$ cat src/rtl/add_sub_arbiter.sv
// rtl/add_sub_arbiter.sv - two-requester round-robin front end sharing one add/sub datapath.
// Optional signed-overflow output is enabled by defining ADD_SUB_ARB_OVF_EN.

module add_sub #(
  parameter int SIZE = 4
) (
  input  logic [SIZE-1:0] a_i,
  input  logic [SIZE-1:0] b_i,
  input  logic            sub_i,
  output logic [SIZE-1:0] s_o,
`ifdef ADD_SUB_ARB_OVF_EN
  output logic            ovf_o,
`endif
  output logic            cout_o
);

  logic [SIZE-1:0] b_eff;
  logic [SIZE:0]   sum;

  // Subtract is A + ~B + 1, so cout=1 means no borrow.
  assign b_eff  = sub_i ? ~b_i : b_i;
  assign sum    = {1'b0, a_i} + {1'b0, b_eff} + {{SIZE{1'b0}}, sub_i};
  assign s_o    = sum[SIZE-1:0];
  assign cout_o = sum[SIZE];
`ifdef ADD_SUB_ARB_OVF_EN
  assign ovf_o  = (a_i[SIZE-1] == b_eff[SIZE-1]) && (sum[SIZE-1] != a_i[SIZE-1]);
`endif

endmodule

module add_sub_arbiter #(
  parameter int SIZE = 4
) (
  input  logic            clk,
  input  logic            rst_n,
  input  logic            req0_valid,
  output logic            req0_ready,
  input  logic [SIZE-1:0] req0_a,
  input  logic [SIZE-1:0] req0_b,
  input  logic            req0_sub,
  input  logic            req1_valid,
  output logic            req1_ready,
  input  logic [SIZE-1:0] req1_a,
  input  logic [SIZE-1:0] req1_b,
  input  logic            req1_sub,
  output logic            res_valid,
  input  logic            res_ready,
  output logic [SIZE-1:0] res_s,
  output logic            res_cout,
`ifdef ADD_SUB_ARB_OVF_EN
  output logic            res_ovf,
`endif
  output logic            res_id
);

  typedef enum logic {EMPTY = 1'b0, FULL = 1'b1} state_t;

  state_t          state_q;
  logic            last_grant_q;
  logic [SIZE-1:0] res_s_q;
  logic            res_cout_q;
  logic            res_id_q;

  logic            grant_id;
  logic            can_accept;
  logic            xfer;
  logic [SIZE-1:0] op_a;
  logic [SIZE-1:0] op_b;
  logic            op_sub;
  logic [SIZE-1:0] dp_s;
  logic            dp_cout;

  // On a tie the requester that did not win last time gets the grant.
  always_comb begin
    grant_id = 1'b0;
    if (req0_valid && req1_valid) begin
      grant_id = ~last_grant_q;
    end else if (req1_valid) begin
      grant_id = 1'b1;
    end
  end

  assign can_accept = (state_q == EMPTY) || res_ready;
  assign req0_ready = rst_n && can_accept && req0_valid && !grant_id;
  assign req1_ready = rst_n && can_accept && req1_valid && grant_id;
  assign xfer       = (req0_valid && req0_ready) || (req1_valid && req1_ready);

  assign op_a   = grant_id ? req1_a   : req0_a;
  assign op_b   = grant_id ? req1_b   : req0_b;
  assign op_sub = grant_id ? req1_sub : req0_sub;

`ifdef ADD_SUB_ARB_OVF_EN
  logic dp_ovf;
  logic res_ovf_q;

  add_sub #(.SIZE(SIZE)) u_add_sub (
    .a_i    (op_a),
    .b_i    (op_b),
    .sub_i  (op_sub),
    .s_o    (dp_s),
    .ovf_o  (dp_ovf),
    .cout_o (dp_cout)
  );

  always_ff @(posedge clk) begin
    if (!rst_n) begin
      res_ovf_q <= 1'b0;
    end else if (xfer) begin
      res_ovf_q <= dp_ovf;
    end
  end

  assign res_ovf = res_ovf_q;
`else
  add_sub #(.SIZE(SIZE)) u_add_sub (
    .a_i    (op_a),
    .b_i    (op_b),
    .sub_i  (op_sub),
    .s_o    (dp_s),
    .cout_o (dp_cout)
  );
`endif

  always_ff @(posedge clk) begin
    if (!rst_n) begin
      state_q      <= EMPTY;
      last_grant_q <= 1'b1;
      res_s_q      <= '0;
      res_cout_q   <= 1'b0;
      res_id_q     <= 1'b0;
    end else begin
      if (xfer) begin
        res_s_q      <= dp_s;
        res_cout_q   <= dp_cout;
        res_id_q     <= grant_id;
        last_grant_q <= grant_id;
      end
      case (state_q)
        EMPTY: if (xfer) state_q <= FULL;
        FULL:  if (res_ready && !xfer) state_q <= EMPTY;
        default: state_q <= EMPTY;
      endcase
    end
  end

  assign res_valid = (state_q == FULL);
  assign res_s     = res_s_q;
  assign res_cout  = res_cout_q;
  assign res_id    = res_id_q;

endmodule

$ cat config.mk
export PLATFORM = asap7
export DESIGN_NAME = add_sub_arbiter
export DESIGN_NICKNAME = d
export VERILOG_FILES = /design/src/rtl/add_sub_arbiter.sv
export SDC_FILE = /design/constraint.sdc
export NUM_CORES = 1
export LEC_CHECK = 0
export BUFFER_PORTS_ARGS = -buffer_cell BUFx2_ASAP7_75t_R
export CORE_MARGIN = 2
export CORE_UTILIZATION = 52
export CORNER = TC
export CTS_CLUSTER_DIAMETER = 8
export DETAILED_ROUTE_END_ITERATION = 8
export HOLD_SLACK_MARGIN = 15.0
export PLACE_DENSITY = 0.81
export SYNTH_ARGS = -nofsm -noshare
export SYNTH_HDL_FRONTEND = slang
export SYNTH_SLANG_ARGS = --single-unit
$ cat constraint.sdc
# times in ps, capacitances in fF
create_clock -name clk -period 430 [get_ports clk]
set_clock_uncertainty 15 [all_clocks]
set_input_delay 21.5 -clock clk [delete_from_list [all_inputs] [get_ports clk]]
set_output_delay 21.5 -clock clk [all_outputs]
set_load 0.5 [all_outputs]
==> metrics.txt, run 1 <==
outcome completed; final worst path period share ~81%; count of buffers added by post-CTS timing repair for setup 0; register area share after synthesis 17.1%; type of the worst min-delay path input pin to flop; Pwr per Cell Area roughly 5100 mW/mm2; count of final max-slew check failures 0; Arrival @ worst endpoint approximately 360 ps; chip width about 9.1 um; via count normalized by instance count about 6.4; final routed DRC violation total 0; proportion of netlist area held by the largest area contributor 17.1%; critical path fanouts, max 13; largest net degree at the start of global routing 16; fraction of layout cells with a size suffix above 1 a little under three fifths; commonest cells after routing, fill and taps aside BUFx2_ASAP7_75t_R, INVx1_ASAP7_75t_R, OA211x2_ASAP7_75t_R, OA21x2_ASAP7_75t_R, AO21x1_ASAP7_75t_R; IO Port Bufs 31; overall power consumption 0.0864 mW; Antenna Violating Nets Remaining 0; P&R area growth vs syn 24.8%; layout net count about 180; critical path startpoint category flop; mean instance size in the synthesized netlist between 0.1 and 0.15 um2; DRC marker count from the first detailed-route iteration 37; reported max-cap violation count 0; unrepaired setup endpoints after global routing no; DRT Pass-1 Iters 2; data required time at the worst endpoint about 440 ps; area used by sequential logic in the layout approximately 2.3 um2; Clock Root Buffer BUFx2_ASAP7_75t_R; cell leakage power between 10 and 15 nW; area used by multi-input combinational logic between 10 and 15 um2; number of warnings printed during yosys synthesis 1; filler instances between 150 and 200; Worst IR Drop VDD between 2 and 2.5 mV; starting density of the core 56.0%; M4 wire length between 30 and 40 um; Overflow after GRT 0; total I/O pin count 32; Die Area 83.3 um2; Synth Cell Area 13.7 um2; Gate Count Post-Synth about 120; clock period minus final worst setup slack 346 ps; CTS Buffer Depth 2; final hold violation count 0; max_slew headroom ~76%; CTS sink cnt 8; Clock Latency Late Sink 37 ps; share of synthesized registers carrying an async set or reset 0%; vias in the first global route about 1,100; Worst Max-Slew Pin Slew approximately 77 ps; count of antenna diodes in the layout 0; first-pass GRT wire length ~480 um; placer congestion estimate a little over 0.5; number of register bits inferred by synthesis 8; Critical Setup Path Class flop to flop; Setup TNS Final 0 ps; most common cell after layout, fill and taps aside BUFx2_ASAP7_75t_R; sum of routed wire length over all layers 297 um; Placement Cell Area 16.6 um2; mean routed wirelength per cell about 1.6 um; summed area of non-filler cells in the final layout ~17 um2; global-route usage over all layers around 4.3%; peak clock frequency supported by timing around 2900 MHz; clock transition at the register clock pins on the worst setup and hold paths after CTS approximately 16 ps; top post-synthesis cells by area DFFHQNx1_ASAP7_75t_R, OA211x2_ASAP7_75t_R, OA21x2_ASAP7_75t_R; routed vias ~1,200; number of distinct library cell variants in the gate-level netlist after synthesis 30; top flip-flop cell by instance count after synthesis DFFHQNx1_ASAP7_75t_R; Post-Route Hold Slack approximately 17 ps; placed wire-length estimate after detailed placement between 200 and 300 um; Mapped Nets 140; sort of element at the end of the critical path flop; Row Count 18; core outline area 24.4 um2; H-tree depth 1; final setup violation count 0; post-synthesis cell type with the largest combined area DFFHQNx1_ASAP7_75t_R; clock tree from TritonCTS done; number of buffers created by CTS 3; length of routed wiring on M2 about 120 um; Chip Height 9.13 um; Detail Route M3 WL between 100 and 150 um
-- final timing paths --
check | startpoint | endpoint | slack [ps] | depth (start not counted)
max | last_grant_q | res_cout | 84 | 9
min | res_ready | res_id | 17 | 4
max reg2reg | last_grant_q | res_cout | 84 | 9
min reg2reg | res_id | res_id | 56 | 2
-- registers in the layout (all words and copies together), names as in the netlist --
register / cells
res_s: 4
last_grant_q: 1
res_cout: 1
res_id: 1
res_valid: 1
-- cells in the mapped netlist (3+ instances only) --
master,instances
XNOR2x2_ASAP7_75t_R,3
OA21x2_ASAP7_75t_R,11
AO21x1_ASAP7_75t_R,11
AND2x2_ASAP7_75t_R,8
OAI21x1_ASAP7_75t_R,3
BUFx6f_ASAP7_75t_R,3
INVx1_ASAP7_75t_R,15
OR3x1_ASAP7_75t_R,3
AOI21x1_ASAP7_75t_R,4
DFFHQNx1_ASAP7_75t_R,8
XOR2x2_ASAP7_75t_R,6
NOR2x1_ASAP7_75t_R,3
OA211x2_ASAP7_75t_R,11
AND3x1_ASAP7_75t_R,5
-- area by class of cell --
cell class	count	area share [%]
Inverter	16	4.36
Timing Repair Buffer	35	15.4
Tap cell	36	6.16
Clock buffer	3	1.28
Multi-Input combinational cell	88	59.1
Sequential cell	8	13.7
-- metal layers --
layer  global-route usage [%]  share of wire [%]  vias up
M4                       2.88                 12       13
M2                       8.86                 40      632
M1                          -                  -      478
M3                       7.61                 43       73
M7                          0                  0        -
M5                       1.63                3.7        0
M6                          0                  0        0
-- cells by family after synthesis --
family / count (synthesis) / share of synthesized area [%]
compound gates: 48 / 40.0
xor+xnor: 10 / 11.8
fa+ha+maj: 1 / 1.49
buf+inv: 20 / 9.18
flops: 8 / 17.1
simple gates: 29 / 20.4
-- per-stage QoR --
step                util (%)  std cells  worst slack [ps]
global placement        68.0        180              87.7
finish                  69.8        186              83.8
global route            69.8        186              74.6
CTS                     69.8        186              84.1
floorplan                  -        116               102
detailed placement      68.0        180              83.4
-- worst max-delay path, cell delays in order (launching register included) --
cell and delay (ps):
DFFHQNx1_ASAP7_75t_R 70, OAI21x1_ASAP7_75t_R 50, BUFx6f_ASAP7_75t_R 36, AO21x1_ASAP7_75t_R 21, OA21x2_ASAP7_75t_R 22, OAI21x1_ASAP7_75t_R 12
FAx1_ASAP7_75t_R 37, AO22x1_ASAP7_75t_R 32, AO21x1_ASAP7_75t_R 18, OA21x2_ASAP7_75t_R 20
-- power by group --
| part | internal [mW] | leakage [nW] | total, mW | switching (mW) |
|---|---|---|---|---|
| Combinational | 0.0251 | 11.6 | 0.0454 | 0.0203 |
| Sequential | 0.0251 | 1.81 | 0.0267 | 0.00155 |
| Clock | 0.00713 | 0.205 | 0.0143 | 0.00716 |
| Total | 0.0574 | 13.6 | 0.0864 | 0.0290 |
-- repair_timing --
item / CTS / global route
hold buffers: 3 / 0
gates resized for setup: 0 / 0
endpoints found under the hold margin: 5 / 0
Power figures use the tool's default switching activity.
==> inputs of run 2 (changes only) <==
Clock period 430 ps to 336 ps, I/O delays scaled along.
==> run 2 against run 1 <==
Critical endpoint is now res_s[2]. Largest power group unchanged. Clock-buffer cell count did not move. Setup slack got worse by 80 ps. First-iteration DRC count fell by 65%.
==> metrics.txt, run 2 (synthesis gave the netlist of run 1 again) <==
peak clock frequency supported by timing 3010 MHz; sum of routed wire length over all layers between 200 and 300 um; fraction of layout cells with a size suffix above 1 55.9%; chip width 9.13 um; count of antenna diodes in the layout 0; Clock Root Buffer BUFx2_ASAP7_75t_R; Worst R2R Path Depth 9; final hold violation count 0; length of routed wiring on M2 ~110 um; placer congestion estimate 0.500; Hold Crit Depth 3; routed vias about 1,100; Overflow after GRT 0; IO Port Bufs 31; Die Area ~83 um2; unrepaired setup endpoints after global routing yes; DRT Pass-1 Iters 4; hold-critical path endpoint res_id; clock tree from TritonCTS done; CTS Buffer Depth 2; M4 wire length about 46 um; layout net count ~180; Worst Min Path Start rst_n; reported max-cap violation count 0; vias in the first global route about 1,100; final worst path period share a little under 100%; clock period minus final worst setup slack about 330 ps; CTS sink cnt 8; placed wire-length estimate after detailed placement 260 um; global-route usage over all layers 4.43%; Critical Setup Path Class flop to flop; Row Count 18; most common cell after layout, fill and taps aside BUFx2_ASAP7_75t_R; Worst IR Drop VDD approximately 3.0 mV; Detail Route M3 WL 133 um; Crit Reg-Reg Endpoint res_s[2]; Chip Height 9.13 um; Antenna Violating Nets Remaining 0; commonest cells after routing, fill and taps aside BUFx2_ASAP7_75t_R, INVx1_ASAP7_75t_R, OA211x2_ASAP7_75t_R, OA21x2_ASAP7_75t_R, AO21x1_ASAP7_75t_R; largest net degree at the start of global routing 21; final routed DRC violation total 0; critical path fanouts, max 7; cell leakage power about 14 nW; DRC marker count from the first detailed-route iteration 13; data required time at the worst endpoint roughly 350 ps; total I/O pin count 32; Final Core Density ~70%; core outline area around 24 um2; summed area of non-filler cells in the final layout around 17 um2; Clock Latency Late Sink approximately 37 ps; Pwr per Cell Area between 6000 and 7000 mW/mm2; Reg2Reg Setup Slack 4 ps; type of the worst min-delay path input pin to flop; Worst Max-Slew Pin Slew 57.5 ps; clock transition at the register clock pins on the worst setup and hold paths after CTS between 15 and 20 ps; sort of element at the end of the critical path flop; starting density of the core around 56%; first-pass GRT wire length 508 um; Placement Cell Area about 17 um2; number of buffers created by CTS 3; P&R area growth vs syn 25.9%; Arrival @ worst endpoint about 350 ps; count of final max-slew check failures 0; critical path startpoint category flop; outcome completed; H-tree depth 1; mean routed wirelength per cell between 1.5 and 2 um; flip-flop count of the largest register, all copies and words added 4; max_slew headroom slightly above 80%; via count normalized by instance count 5.95; reg-to-reg critical path startpoint last_grant_q; final setup violation count 0; Post-CTS Resized 0
==> run 2: area by class of cell <==
type	instances	area, um2
well taps	36	1.05
flip-flops and latches	8	2.33
fillers	132	7.20
multi-input cells	88	10.1
inverters	16	0.744
repair buffers	37	2.78
clock buffers	3	0.219
==> run 2: timing repair <==
action                                 in CTS  in global routing
hold buffers                                4                  0
setup endpoints to repair                   0                  1
endpoints found under the hold margin       5                  0
setup buffers                               0                  1
==> run 2: per-layer routing <==
metal | track usage, % | part of all wire (%) | vias to the layer above
M2 | 8.49 | 37 | 561
M6 | 0 | 0 | 0
M4 | 3.31 | 15 | 10
M5 | 1.34 | 3.0 | 0
M1 | - | - | 483
M3 | 8.54 | 44 | 65
M7 | 0 | 0 | -
==> run 2: per-stage QoR <==
stage / hold slack (ps) / power (mW) / TNS (ps) / std cells / setup WS (ps)
after floorplan: 4.89 / 0.0800 / 0 / 116 / 7.71
after global placement: 36.3 / 0.0921 / 0 / 180 / 15.3
after detailed placement: 36.8 / 0.0929 / 0 / 180 / 8.32
after CTS: 15.8 / 0.111 / 0 / 187 / 4.98
after global routing: 19.0 / 0.115 / -1.93 / 188 / -1.92
final: 16.0 / 0.112 / 0 / 188 / 4.23
==> run 2: power breakdown <==
part | leakage [nW] | switching [mW] | internal [mW] | total, mW
clock | 0.205 | 0.00883 | 0.00912 | 0.0179
combinational | 11.8 | 0.0264 | 0.0332 | 0.0596
sequential | 1.81 | 0.00198 | 0.0322 | 0.0341
==> run 2: worst max-delay path, stage by stage, from the launching register on <==
cell and delay [ps]:
DFFHQNx1_ASAP7_75t_R 70, OA211x2_ASAP7_75t_R 46, AO21x1_ASAP7_75t_R 30, AO21x1_ASAP7_75t_R 24, OA21x2_ASAP7_75t_R 18, OAI21x1_ASAP7_75t_R 17, FAx1_ASAP7_75t_R 27, BUFx3_ASAP7_75t_R 27
XNOR2x1_ASAP7_75t_R 19, OA211x2_ASAP7_75t_R 31
==> run 2: worst max-delay path by stage <==
| stage | from | to | slack, ps | cells past startpoint |
|---|---|---|---|---|
| 2_1_floorplan | last_grant_q | res_cout | 8 | 10 |
| 3_5_place_dp | last_grant_q | res_cout | 8 | 8 |
| 6_report | last_grant_q | res_s[2] | 4 | 9 |
| 3_3_place_gp | last_grant_q | res_cout | 15 | 8 |
| 5_1_grt | last_grant_q | res_s[2] | -2 | 9 |
| 4_1_cts | last_grant_q | res_cout | 5 | 9 |
==> inputs of run 3 (changes only) <==
Settings changed: REMOVE_ABC_BUFFERS set to 1.
==> run 3 against run 2 <==
Core utilization unchanged. Via count increased by 5.0%. Critical path depth unchanged. Non-clock buffer count is the same. Power shrank 0.25%. Sequential cell count is the same. Register-to-register slack improved by 8 ps. Cell area unchanged. Hold slack better by 0.82 ps. Critical endpoint is now res_cout.
==> metrics.txt, run 3 (synthesis gave the netlist of run 1 again) <==
final setup violation count 0; fraction of layout cells with a size suffix above 1 55.9%; placed wire-length estimate after detailed placement between 200 and 300 um; critical-path cell list OA211x2 > AO21x1 > AO21x1 > OA21x2 > OAI21x1 > FAx1 > AO22x1 > AO21x1 > OA21x2; H-tree depth 1; Worst IR Drop VDD between 3 and 4 mV; max_slew headroom around 80%; clock period minus final worst setup slack approximately 320 ps; first-pass GRT wire length approximately 520 um; sum of routed wire length over all layers 310 um; sort of element at the end of the critical path flop; flip-flop count of the largest register, all copies and words added 4; Arrival @ worst endpoint ~340 ps; vias in the first global route roughly 1,100; Switch Pwr 0.0374 mW; critical path fanouts, max 5; Row Count 18; Post-CTS Resized 0; combinational share of power 53.2%; DRC marker count from the first detailed-route iteration 23; Pwr per Cell Area between 6000 and 7000 mW/mm2; cell leakage power 13.8 nW; routed vias roughly 1,200; final hold violation count 0; area used by sequential logic in the layout ~2.3 um2; Die Area between 80 and 90 um2; Overflow after GRT 0; count of antenna diodes in the layout 0; reg-to-reg critical path startpoint last_grant_q; commonest cells after routing, fill and taps aside BUFx2_ASAP7_75t_R, INVx1_ASAP7_75t_R, OA211x2_ASAP7_75t_R, OA21x2_ASAP7_75t_R, AO21x1_ASAP7_75t_R; total I/O pin count 32; clock transition at the register clock pins on the worst setup and hold paths after CTS approximately 16 ps; starting density of the core around 56%; peak clock frequency supported by timing 3090 MHz; final worst path period share 96.4%; outcome completed; Antenna Violating Nets Remaining 0; Clock Root Buffer BUFx2_ASAP7_75t_R; CTS Buffer Depth 2; placer congestion estimate about 0.50; Worst path most repeated cell AO21x1_ASAP7_75t_R; Chip Height between 9 and 10 um; core outline area 24.4 um2; Reg2Reg Setup Slack between 10 and 15 ps; Hold Crit Depth 3; cell internal pwr approximately 0.074 mW; unrepaired setup endpoints after global routing no; power share of the clock group between 15 and 20%; final routed DRC violation total 0; P&R area growth vs syn 25.9%; Worst Min Path Start rst_n; count of final max-slew check failures 0; critical path startpoint category flop; slowest stage cell, crit path DFFHQNx1_ASAP7_75t_R; most common cell after layout, fill and taps aside BUFx2_ASAP7_75t_R; reported max-cap violation count 0; layout net count between 150 and 200; biggest cell delay along the critical path 67 ps; Setup TNS Final 0 ps; Clock Latency Late Sink about 37 ps; largest net degree at the start of global routing 21; global-route usage over all layers around 4.6%; clock tree from TritonCTS done; Crit Reg-Reg Endpoint res_cout; area used by multi-input combinational logic 10.1 um2; Worst R2R Path Depth 9; chip width slightly above 9 um; CTS sink cnt 8; number of buffers created by CTS 3; filler instances roughly 140; via count normalized by instance count between 6 and 7; Critical Setup Path Class flop to flop; mean routed wirelength per cell ~1.6 um; Post-Route Hold Slack 16.8 ps; data required time at the worst endpoint between 300 and 400 ps; hold-critical path endpoint res_id; IO Port Bufs 31; Worst Max-Slew Pin Slew 64.6 ps; DRT Pass-1 Iters 2; proportion of power drawn by flip-flops and latches 30.6%; switching power share of the total about 34%; type of the worst min-delay path input pin to flop
[run 3: cell counts in the layout (fill, tap and decap cells not counted)]
Identical to the previous run, type by type.
[run 3: worst max path at each step]
stage            startpoint  slack, ps  cells after the start        to
5_1_grt        last_grant_q        0.5                      8  res_cout
2_1_floorplan  last_grant_q        -29                      9  res_cout
3_5_place_dp   last_grant_q          7                      8  res_cout
6_report       last_grant_q         12                      9  res_cout
4_1_cts        last_grant_q          6                      9  res_cout
3_3_place_gp   last_grant_q         16                      9  res_cout
[run 3: repair_timing]
action	CTS	global route
endpoints found under the setup margin	0	1
hold endpoints to repair	5	0
setup buffers	0	1
hold buffers	4	0
[run 3: routing by layer]
layer / wire length (um) / GRT usage [%] / vias to the layer above
M6: 0 / 0 / 0
M1: - / - / 483
M5: 22 / 2.82 / 0
M7: 0 / 0 / -
M2: 112 / 9.30 / 593
M3: 144 / 8.79 / 79
M4: 30 / 1.61 / 20
[run 3: critical path, delay by kind of cell (launching register included)]
family | cells | cell delay (ps)
fa+ha+maj | 1 | 31
compound gates | 8 | 205
flops | 1 | 67
[run 3: area by class of cell]
cell class                      instances  share of cell area (%)
Inverter                               16                    4.32
Sequential cell                         8                    13.6
Clock buffer                            3                    1.27
Tap cell                               36                    6.10
Multi-Input combinational cell         88                    58.6
Timing Repair Buffer                   37                    16.2
[run 3: per-stage QoR]
step           cell area [um2]  util, %  cells  setup WS [ps]  total power [mW]
6_report                  17.2     70.5    188           11.9             0.111
3_5_place_dp              16.6     68.0    180           7.11            0.0930
4_1_cts                   17.1     70.1    187           6.36             0.112
3_3_place_gp              16.6     68.0    180           15.7            0.0921
2_1_floorplan             13.2        -    112          -28.6            0.0776
5_1_grt                   17.2     70.5    188          0.516             0.116
[run 3: power groups by stage]
| stage | clock network [mW] | registers [mW] | logic (mW) |
|---|---|---|---|
| 6_report | 0.0181 | 0.0341 | 0.0592 |
| 5_1_grt | 0.0197 | 0.0342 | 0.0621 |
| 4_1_cts | 0.0185 | 0.0342 | 0.0589 |
| 3_5_place_dp | 0 | 0.0350 | 0.0580 |
| 3_3_place_gp | 0 | 0.0349 | 0.0571 |
| 2_1_floorplan | 0 | 0.0347 | 0.0429 |
